File: src/rtl/lemmings_pkg.sv
// lemmings_pkg: shared state encoding, default parameters and helpers for the lemming walker.
package lemmings_pkg;

   typedef enum logic [2:0] {
      WALK_L,
      WALK_R,
      FALL_L,
      FALL_R,
      DIG_L,
      DIG_R,
      SPLAT
   } state_t;

   localparam int FALL_MAX_DEF = 20;
   localparam int CNT_W_DEF    = 8;

   // 1 = heading right, 0 = heading left (SPLAT reports left)
   function automatic logic dir_of(state_t s);
      return (s == WALK_R) || (s == FALL_R) || (s == DIG_R);
   endfunction

endpackage

File: src/rtl/lemmings_fall_timer.sv
// lemmings_fall_timer: saturating count of completed fall cycles, flags when the survivable limit is reached.
module lemmings_fall_timer #(
   parameter int FALL_MAX = 20,
   parameter int CNT_W    = 8
) (
   input  logic clk,
   input  logic resetn,
   input  logic clr,
   input  logic inc,
   output logic over
);

   localparam logic [CNT_W-1:0] LIMIT = CNT_W'(FALL_MAX);

   logic [CNT_W-1:0] r_cnt;

   always_ff @(posedge clk) begin
      if (!resetn || clr)
         r_cnt <= '0;
      else if (inc && r_cnt != '1)
         r_cnt <= r_cnt + 1'b1;
   end

   assign over = r_cnt >= LIMIT;

endmodule

File: src/rtl/lemmings_walker_ctrl.sv
// lemmings_walker_ctrl: Moore FSM for one lemming - walk, dig, fall and splat on over-long falls.
module lemmings_walker_ctrl
   import lemmings_pkg::*;
#(
   parameter int FALL_MAX = FALL_MAX_DEF,
   parameter int CNT_W    = CNT_W_DEF,
   parameter bit DIG_EN   = 1'b1,
   parameter bit SPLAT_EN = 1'b1
) (
   input  logic clk,
   input  logic resetn,
   input  logic bump_left,
   input  logic bump_right,
   input  logic ground,
   input  logic dig,
   output logic walk_left,
   output logic walk_right,
   output logic aaah,
   output logic digging,
   output logic splat
);

   state_t r_state, w_next;
   logic   w_falling, w_over, w_dig;

   assign w_dig     = dig & DIG_EN;
   assign w_falling = (r_state == FALL_L) || (r_state == FALL_R);

   lemmings_fall_timer #(.FALL_MAX(FALL_MAX), .CNT_W(CNT_W)) u_timer (
      .clk    (clk),
      .resetn (resetn),
      .clr    (!w_falling),
      .inc    (w_falling && !ground),
      .over   (w_over)
   );

   // priority: losing ground beats dig, dig beats bump
   always_comb begin
      w_next = r_state;
      case (r_state)
         WALK_L:         w_next = !ground ? FALL_L : w_dig ? DIG_L : bump_left  ? WALK_R : WALK_L;
         WALK_R:         w_next = !ground ? FALL_R : w_dig ? DIG_R : bump_right ? WALK_L : WALK_R;
         DIG_L:          w_next = ground ? DIG_L : FALL_L;
         DIG_R:          w_next = ground ? DIG_R : FALL_R;
         FALL_L, FALL_R: w_next = !ground ? r_state : (SPLAT_EN && w_over) ? SPLAT : dir_of(r_state) ? WALK_R : WALK_L;
         SPLAT:          w_next = SPLAT;
         default:        w_next = WALK_L;
      endcase
   end

   always_ff @(posedge clk) begin
      if (!resetn)
         r_state <= WALK_L;
      else
         r_state <= w_next;
   end

   assign walk_left  = r_state == WALK_L;
   assign walk_right = r_state == WALK_R;
   assign aaah       = w_falling;
   assign digging    = (r_state == DIG_L) || (r_state == DIG_R);
   assign splat      = r_state == SPLAT;

endmodule

File: config.mk
export PLATFORM = asap7
export DESIGN_NAME = lemmings_walker_ctrl
export DESIGN_NICKNAME = d
export VERILOG_FILES = /design/src/rtl/lemmings_pkg.sv /design/src/rtl/lemmings_fall_timer.sv /design/src/rtl/lemmings_walker_ctrl.sv
export SDC_FILE = /design/constraint.sdc
export NUM_CORES = 1
export LEC_CHECK = 0
export BUFFER_PORTS_ARGS = -buffer_cell BUFx2_ASAP7_75t_R
export CAP_MARGIN = 20
export CORE_MARGIN = 1.2
export CORE_UTILIZATION = 50
export CORNER = BC
export DETAILED_ROUTE_END_ITERATION = 8
export GPL_TIMING_DRIVEN = 0
export PLACE_DENSITY = 0.75
export SYNTH_ARGS = -nofsm -noshare
export SYNTH_HDL_FRONTEND = slang
export SYNTH_SLANG_ARGS = --single-unit
File: constraint.sdc
# times in ps, capacitances in fF
create_clock -name clk -period 160 [get_ports clk]
set_input_delay 8 -clock clk [delete_from_list [all_inputs] [get_ports clk]]
set_output_delay 8 -clock clk [all_outputs]
set_load 3 [all_outputs]
==> summary.txt, run 1 <==
Timing
  • Slew margin rel.: 0.8468
  • TNS Setup: -1.191 ps
  • Ratio of final minimum period to clock period: 1.007
  • Slew @ Worst Pin: just under 50 ps
  • Min Tclk post-route: around 160 ps
  • Skew final: roughly 1.8 ps
  • RSZ-0062 raised after global routing: yes
  • Final setup viols: 1
  • Max-slew violations: 0
  • Post-route setup slack: -1.191 ps
  • Fin. Hold Viols: 0
  • Fmax: around 6200 MHz

Routing
  • Residual DRC count: 0
  • Routed len/inst: around 1.3 um
  • ANT nets after route: 0
  • Vias/cell: ~6.0
  • WL final: between 150 and 200 um
  • Vias: between 800 and 900
  • Drt initial violations: 55
  • Drt pass-1 iters: 2

Finish
  • Layout Nets: about 110
  • Commonest cells after routing, fill and taps aside: 15 x BUFx2, 11 x INVx1, 9 x BUFx3, 9 x AND3x1, 9 x DFFHQNx1
  • Most common cell after layout, fill and taps aside: BUFx2
  • Synth-to-Final Area Change: 25.37%
  • Diodes inserted: 0
  • Fillers: between 100 and 150
  • Fraction of layout cells with a size suffix above 1: 0.4476
  • Core Util, Final: 0.6996

Flow run
  • # Max-Cap Violations: 0

Die
  • Die X-Extent: ~6.8 um
  • Die footprint: about 47 sq um
  • Initial Utilization: 0.5580
  • Die Y-Extent: a little under 7 um
  • Top Ports: 11
  • Placeable Area: approximately 18 sq um
  • Rows: 15

Worst hold path
  • Hold crit path type: in -> reg

Pwr
  • Power Dens Cells: between 15,000 and 20,000 mW/mm^2
  • Peak supply drop: approximately 5.4 mV
  • LEAKAGE: about 8.2 nW
  • Pwr Total: 208.3 uW

GRT
  • Largest net degree at the start of global routing: 11
  • Global-route wire length before repair: between 300 and 400 um
  • Global route overflow: 0
  • GRT Util Overall: 0.04957
  • Number of global-route vias before repair: 745

Critical path
  • WS Path Type: reg -> reg
  • CP required: 188 ps
  • Crit-path max cell delay: 43 ps
  • Crit path DAT: between 150 and 200 ps
  • Crit Path Max Fanout: 5
  • Crit-path cells: OR5x1 > OR4x2 > OR4x1 > AND3x2
  • Slowest-stage cell, CP: DFFHQNx2
  • Crit end category: flop
  • Crit start category: flop

Place
  • RD Place Congestion: roughly 0.47
  • # port buffers: 9
  • DP HPWL: 129.8 um
  • Pre-CTS setup slack: -18.66 ps

CTS
  • Inserted Clock Buffers: 3
  • Reg clk slew, reported paths: 15 ps
  • Worst skew pair latency: 30 ps
  • CTS tree: built
  • H-tree level count: 1
  • Root Driver: BUFx2
  • Clock buffer depth: 2
  • CTS Sinks: 11

Synth
  • Syn_area_per_cell: between 0.1 and 0.15 sq um
  • Post-synth top area share: 0.3245
  • Dominant cells by area after synthesis: DFFHQNx1 32%, AND3x1 8.0%, OA211x2 5.9%
  • Area leader, netlist: DFFHQNx1
  • Syn Nets: 91
  • Register area share after synthesis: 0.3245
  • Syn Inst Count: 85
  • Number of synthesized register bits: 11
  • Synth cell types: 22
  • Area of the mapped netlist: 9.885 sq um
  • Yosys Warn Count: 1

Run status
  • Status: complete, but fails checks
  • Failing checks: setup timing
-- power breakdown --
part           internal [mW]  switching, mW  leakage [nW]
Sequential             0.105       0.000990          1.90
Clock                 0.0332         0.0359         0.174
Combinational         0.0158         0.0170          6.17
-- cell type report --
type,count,area [sq um],area share
plain buffers,4,0.3353,0.02706
clock buffers,4,0.2916,0.02353
inverters,12,0.5395,0.04353
multi-input cells,58,5.861,0.4729
flip-flops and latches,11,3.237,0.2612
well taps,30,0.8748,0.07059
repair buffers,16,1.254,0.1012
-- per-stage QoR --
step | hold slack, ps | instance area, sq um | cells
finish | 3.744 | 12.39 | 135
global placement | 24.74 | 11.43 | 124
CTS | 3.278 | 12.35 | 135
global route | 2.896 | 12.39 | 135
floorplan | 7.462 | 9.900 | 85
detailed placement | 24.59 | 11.43 | 124
-- cell usage after synthesis --
cell type and count:
INVx1 12, DFFHQNx1 11, AND3x1 9, AND2x2 6, NOR2x1 6, OA211x2 5
AO21x1 4, BUFx2 4, NAND2x1 4, OR5x1 4, OAI21x1 3, OR2x2 3
OR3x1 3, AOI21x1 2, OA21x2 2, AND3x2 1, AND4x1 1, AO221x1 1
AO31x2 1, OR4x1 1, OR4x2 1, XNOR2x2 1
-- routing by layer --
layer / global-route usage / wire length, um
M5: 0.02722 / 10
M7: 0 / 0
M6: 0 / 0
M3: 0.08990 / 84
M2: 0.1080 / 70
M4: 0.01798 / 13
-- registers in the layout, indices dropped and copies added (netlist names) --
signal and cells:
r_state 3, u_timer.r_cnt 8
-- repair_timing --
action,CTS,global route
hold buffers,1,0
setup endpoints to repair,6,7
resized for setup,2,3
endpoints found under the hold margin,2,0
pin swaps,3,2
setup buffers,6,0
-- worst max-delay path: cells and delay by family, from the launching register on --
family / cells / cell delay, ps
and+or+nand+nor: 4 / 116
DFF: 1 / 43
-- worst paths after layout --
path               startpoint               end  slack [ps]  cells after the start
max          u_timer.r_cnt[2]  u_timer.r_cnt[6]          -1                      4
min                    resetn        r_state[2]           4                      3
max reg2reg  u_timer.r_cnt[2]  u_timer.r_cnt[6]          -1                      4
min reg2reg  u_timer.r_cnt[7]  u_timer.r_cnt[7]          42                      1
-- logic make-up (layout without fill, tap and decap cells) --
kind of cell	Yosys count	in the layout	synth area share
flops	11	11	0.3245
xor+xnor	1	1	0.01622
buf+inv	16	36	0.08260
simple gates	39	39	0.3643
compound gates	18	18	0.2124
Power figures use the tool's default switching activity.
==> run 2, diff against run 1 <==
--- a/config.mk
+++ b/config.mk
@@ -12,7 +12,7 @@
 export CORNER = BC
 export DETAILED_ROUTE_END_ITERATION = 8
 export GPL_TIMING_DRIVEN = 0
-export PLACE_DENSITY = 0.75
+export PLACE_DENSITY = 0.73
 export SYNTH_ARGS = -nofsm -noshare
 export SYNTH_HDL_FRONTEND = slang
 export SYNTH_SLANG_ARGS = --single-unit
==> constraint.sdc (replaced) <==
# times in ps, capacitances in fF
create_clock -name clk -period 190 [get_ports clk]
set_input_delay 9.5 -clock clk [delete_from_list [all_inputs] [get_ports clk]]
set_output_delay 9.5 -clock clk [all_outputs]
set_load 3 [all_outputs]
==> summary.txt, run 2 (synthesis gave the netlist of run 1 again) <==
Routing
  • WL final: between 150 and 200 um
  • Residual DRC count: 0
  • Vias/cell: 5.837
  • Vias: 753
  • Routed len/inst: ~1.3 um
  • Drt initial violations: 11
  • Drt pass-1 iters: 2
  • ANT nets after route: 0

Worst hold path
  • Cells on Worst Hold Path: 3
  • Hold crit path type: in -> reg

Critical path
  • R2R cell count: 4
  • Crit path max-delay family: simple AND/OR/NAND/NOR gates
  • Crit path DAT: between 200 and 250 ps
  • Crit-path cells: OR5x1 > OR4x2 > OR4x1 > AND3x2
  • CP bufs+invs: 0
  • Crit end category: flop
  • Crit-path max cell delay: approximately 54 ps
  • Levels on crit path: 4
  • WS Path Type: reg -> reg
  • CP required: around 220 ps
  • Slowest-stage cell, CP: DFFHQNx1
  • Crit Path Max Fanout: 6
  • Crit start category: flop

CTS
  • Worst skew pair latency: 31 ps
  • Clock buffer depth: 2
  • Reg clk slew, reported paths: around 18 ps
  • H-tree level count: 1
  • CTS tree: built
  • Root Driver: BUFx2
  • CTS Sinks: 11
  • Inserted Clock Buffers: 3
  • Post-CTS setup buffers: 0

Die
  • Rows: 15
  • Initial Utilization: 0.5580
  • Placeable Area: between 15 and 20 sq um
  • Die footprint: ~47 sq um
  • Top Ports: 11
  • Die X-Extent: 6.846 um
  • Die Y-Extent: just under 7 um

Flow run
  • # Max-Cap Violations: 0

Place
  • DP HPWL: about 130 um
  • Placed cells: 124
  • RD Place Congestion: roughly 0.47
  • # port buffers: 9

Timing
  • Fin. Hold Viols: 0
  • Final setup viols: 0
  • Max-slew violations: 0
  • Slew @ Worst Pin: 50.49 ps
  • Worst hold slack: 3.073 ps
  • Ratio of final minimum period to clock period: 0.9578
  • TNS Setup: 0 ps
  • Min Tclk post-route: ~180 ps
  • RSZ-0062 raised after global routing: no
  • Slew margin rel.: 0.8422
  • Fmax: 5495 MHz
  • Skew final: 2.115 ps

Finish
  • Commonest cells after routing, fill and taps aside: 17 x BUFx2, 12 x INVx1, 11 x DFFHQNx1
  • Fraction of layout cells with a size suffix above 1: 0.3838
  • Biggest regs: u_timer.r_cnt (8), r_state (3)
  • Layout Nets: roughly 110
  • Largest register FFs: 8
  • Most common cell after layout, fill and taps aside: BUFx2
  • Area of the multi-input gates: just under 6 sq um
  • FF+latch area: approximately 3.2 sq um
  • Largest reg by FF count: u_timer.r_cnt
  • Fillers: 102
  • Synth-to-Final Area Change: 20.80%
  • Diodes inserted: 0
  • Fin cells: around 130

GRT
  • Number of global-route vias before repair: between 700 and 800
  • Global-route wire length before repair: between 200 and 300 um
  • Largest net degree at the start of global routing: 11
  • Global route overflow: 0
  • GRT Util Overall: 0.04748

Pwr
  • LEAKAGE: ~7.3 nW
  • Pwr Total: approximately 210 uW
  • Power Dens Cells: 17,230 mW/mm^2
  • Peak supply drop: between 5 and 6 mV

Run status
  • Status: complete, no violations
-- run 2: changes by cell type in the layout (fill, tap and decap cells not counted) --
cell	delta
BUFx3	-9
BUFx2	+2
DFFHQNx1	+2
DFFHQNx2	-2
BUFx12	+1
INVx1	+1
INVx2	-1
-- run 2: through the flow --
step / utilization / cell area, sq um / setup WS, ps
after detailed placement: 0.6444 / 11.42 / 8.421
final: 0.6741 / 11.94 / 8.027
after global placement: 0.6444 / 11.42 / 8.179
after floorplan: - / 9.885 / 14.03
after CTS: 0.6741 / 11.94 / 9.271
after global routing: 0.6741 / 11.94 / 3.797
-- run 2: cell type report --
cell class	count	share of cell area
plain buffers	4	0.02442
multi-input cells	58	0.4908
well taps	30	0.07326
clock buffers	4	0.03785
flip-flops and latches	11	0.2686
inverters	12	0.04396
repair buffers	10	0.06105
-- run 2: tightest hold or removal path, stage by stage --
cell	delay, ps
BUFx2	10
BUFx2	15
AND3x1	11
-- run 2: worst paths after layout --
check,slack (ps),start,end
max,8,u_timer.r_cnt[3],u_timer.r_cnt[6]
min,3,resetn,r_state[2]
max reg2reg,8,u_timer.r_cnt[3],u_timer.r_cnt[6]
min reg2reg,41,u_timer.r_cnt[7],u_timer.r_cnt[7]
-- run 2: repair_timing --
action	4_1_cts	5_1_grt
gates resized for setup	0	0
hold endpoints to repair	2	0
endpoints found under the setup margin	0	0
hold buffers	1	0
-- run 2: power by group --
group / leakage (nW) / internal [mW] / total, mW / switching, mW
combinational: 5.09 / 0.0128 / 0.0268 / 0.0140
sequential: 1.81 / 0.0885 / 0.0894 / 0.000889
clock: 0.359 / 0.0565 / 0.0896 / 0.0331
-- run 2: layer usage --
| metal | global-route usage | wire length, um | up-vias |
|---|---|---|---|
| M1 | - | - | 323 |
| M2 | 0.1087 | 74 | 387 |
| M3 | 0.08530 | 75 | 36 |
| M4 | 0.01798 | 10 | 7 |
| M5 | 0.02019 | 7 | 0 |
| M6 | 0 | 0 | 0 |
| M7 | 0 | 0 | - |
==> run 3, diff against run 2 <==
--- a/config.mk
+++ b/config.mk
@@ -12,7 +12,9 @@
 export CORNER = BC
 export DETAILED_ROUTE_END_ITERATION = 8
 export GPL_TIMING_DRIVEN = 0
+export MAX_ROUTING_LAYER = M5
 export PLACE_DENSITY = 0.73
 export SYNTH_ARGS = -nofsm -noshare
 export SYNTH_HDL_FRONTEND = slang
 export SYNTH_SLANG_ARGS = --single-unit
+export TNS_END_PERCENT = 30
==> summary.txt, run 3 (synthesis gave the netlist of run 1 again) <==
Pwr
  • Cell internal pwr: about 160 uW
  • Power Dens Cells: 17,190 mW/mm^2
  • Sw frac: 0.2309
  • P_sw: roughly 47 uW
  • Clock power share: 0.434
  • Flop pwr share: 0.436
  • Peak supply drop: approximately 5.7 mV
  • LEAKAGE: 7.260 nW
  • Combinational Power Share: 0.130

Finish
  • Diodes inserted: 0
  • FF+latch area: roughly 3.2 sq um
  • Fraction of layout cells with a size suffix above 1: 0.3838
  • Synth-to-Final Area Change: 20.80%
  • Largest register FFs: 8
  • Area of the multi-input gates: a little under 6 sq um
  • Commonest cells after routing, fill and taps aside: 17 x BUFx2, 12 x INVx1, 11 x DFFHQNx1
  • Biggest regs: u_timer.r_cnt (8), r_state (3)
  • Layout Nets: 106
  • Fillers: 102
  • Largest reg by FF count: u_timer.r_cnt
  • Most common cell after layout, fill and taps aside: BUFx2
  • Fin cells: 129

Timing
  • Slew @ Worst Pin: 48.79 ps
  • Final setup viols: 0
  • Ratio of final minimum period to clock period: 0.9566
  • Fin. Hold Viols: 0
  • TNS Setup: 0 ps
  • RSZ-0062 raised after global routing: no
  • Max-slew violations: 0
  • Skew final: between 1.5 and 2 ps
  • Slew margin rel.: 0.8475
  • Min Tclk post-route: roughly 180 ps
  • Fmax: about 5500 MHz

GRT
  • GR Util M2: 0.1087
  • Global-route wire length before repair: ~300 um
  • Global route overflow: 0
  • Grt M3 use: 0.08465
  • M4 GRT Util: 0.02055
  • Number of global-route vias before repair: 717
  • Gr busiest metal: M2
  • Largest net degree at the start of global routing: 11
  • GRT Util Overall: 0.06226

CTS
  • Worst skew pair latency: about 30 ps
  • Inserted Clock Buffers: 3
  • Root Driver: BUFx2
  • CTS tree: built
  • Reg clk slew, reported paths: between 15 and 20 ps
  • Post-CTS setup buffers: 0
  • CTS Sinks: 11
  • H-tree level count: 1
  • Clock buffer depth: 2
  • Cts hold-fix bufs: 1
  • Post-CTS sizing: 0

Die
  • Top Ports: 11
  • Placeable Area: around 18 sq um
  • Die X-Extent: 6.846 um
  • Die footprint: around 47 sq um
  • Initial Utilization: 0.5580
  • Rows: 15
  • Die Y-Extent: about 6.8 um

Routing
  • Vias: approximately 730
  • ANT nets after route: 0
  • Vias/cell: 5.690
  • Routed len/inst: between 1 and 1.5 um
  • WL final: ~160 um
  • Residual DRC count: 0
  • Drt pass-1 iters: 4
  • Drt initial violations: 13

Flow run
  • # Max-Cap Violations: 0

Critical path
  • WS Path Type: reg -> reg
  • Crit path DAT: between 200 and 250 ps
  • R2r setup slk: 8 ps
  • Crit start category: flop
  • CP required: 218 ps
  • Crit Path Max Fanout: 6
  • Crit end category: flop

Place
  • Placed cells: 124
  • # port buffers: 9
  • RD Place Congestion: about 0.46
  • DP HPWL: 129.6 um

Run status
  • Status: complete, no violations

Worst hold path
  • Hold crit path type: in -> reg
run 3: final cells by class:
class | instances | share of cell area
clock buffer | 4 | 0.03785
inverter | 12 | 0.04396
tap | 30 | 0.07326
timing repair buffer | 10 | 0.06105
sequential | 11 | 0.2686
buffer | 4 | 0.02442
multi-input combinational | 58 | 0.4908
run 3: routing by layer:
layer  wire length (um)  part of all wire
M3                   73              0.45
M2                   70              0.43
M4                   11             0.067
M5                    8             0.049
M7                    0                 0
M6                    0                 0
run 3: path summary, 6_finish.rpt:
check / end / cells after the start / from
worst max register to register: u_timer.r_cnt[6] / 4 / u_timer.r_cnt[3]
worst min-delay path: r_state[2] / 3 / resetn
worst max-delay path: u_timer.r_cnt[6] / 4 / u_timer.r_cnt[3]
worst min register to register: u_timer.r_cnt[7] / 1 / u_timer.r_cnt[7]
run 3: worst max-delay path: stages (launching register included):
cell and delay [ps]:
DFFHQNx1 53, OR5x1 43, OR4x2 40, OR4x1 28
AND3x2 14
run 3: power groups by stage:
stage	clock network, mW	logic, mW	registers [mW]
finish	0.0891	0.0267	0.0894
global route	0.0934	0.0282	0.0894
CTS	0.0905	0.0269	0.0894
detailed placement	0	0.0264	0.0927
global placement	0	0.0263	0.0926
floorplan	0	0.0199	0.0925
run 3: stage by stage:
step	worst slack [ps]	hold slack (ps)	util	cell area (sq um)	total power, mW
2_1_floorplan	14.03	8.962	-	9.885	0.1124
3_3_place_gp	8.156	26.28	0.6444	11.42	0.1190
3_5_place_dp	8.398	25.78	0.6444	11.42	0.1191
4_1_cts	9.251	3.432	0.6741	11.94	0.2068
5_1_grt	3.813	3.164	0.6741	11.94	0.2111
6_report	8.242	3.208	0.6741	11.94	0.2052
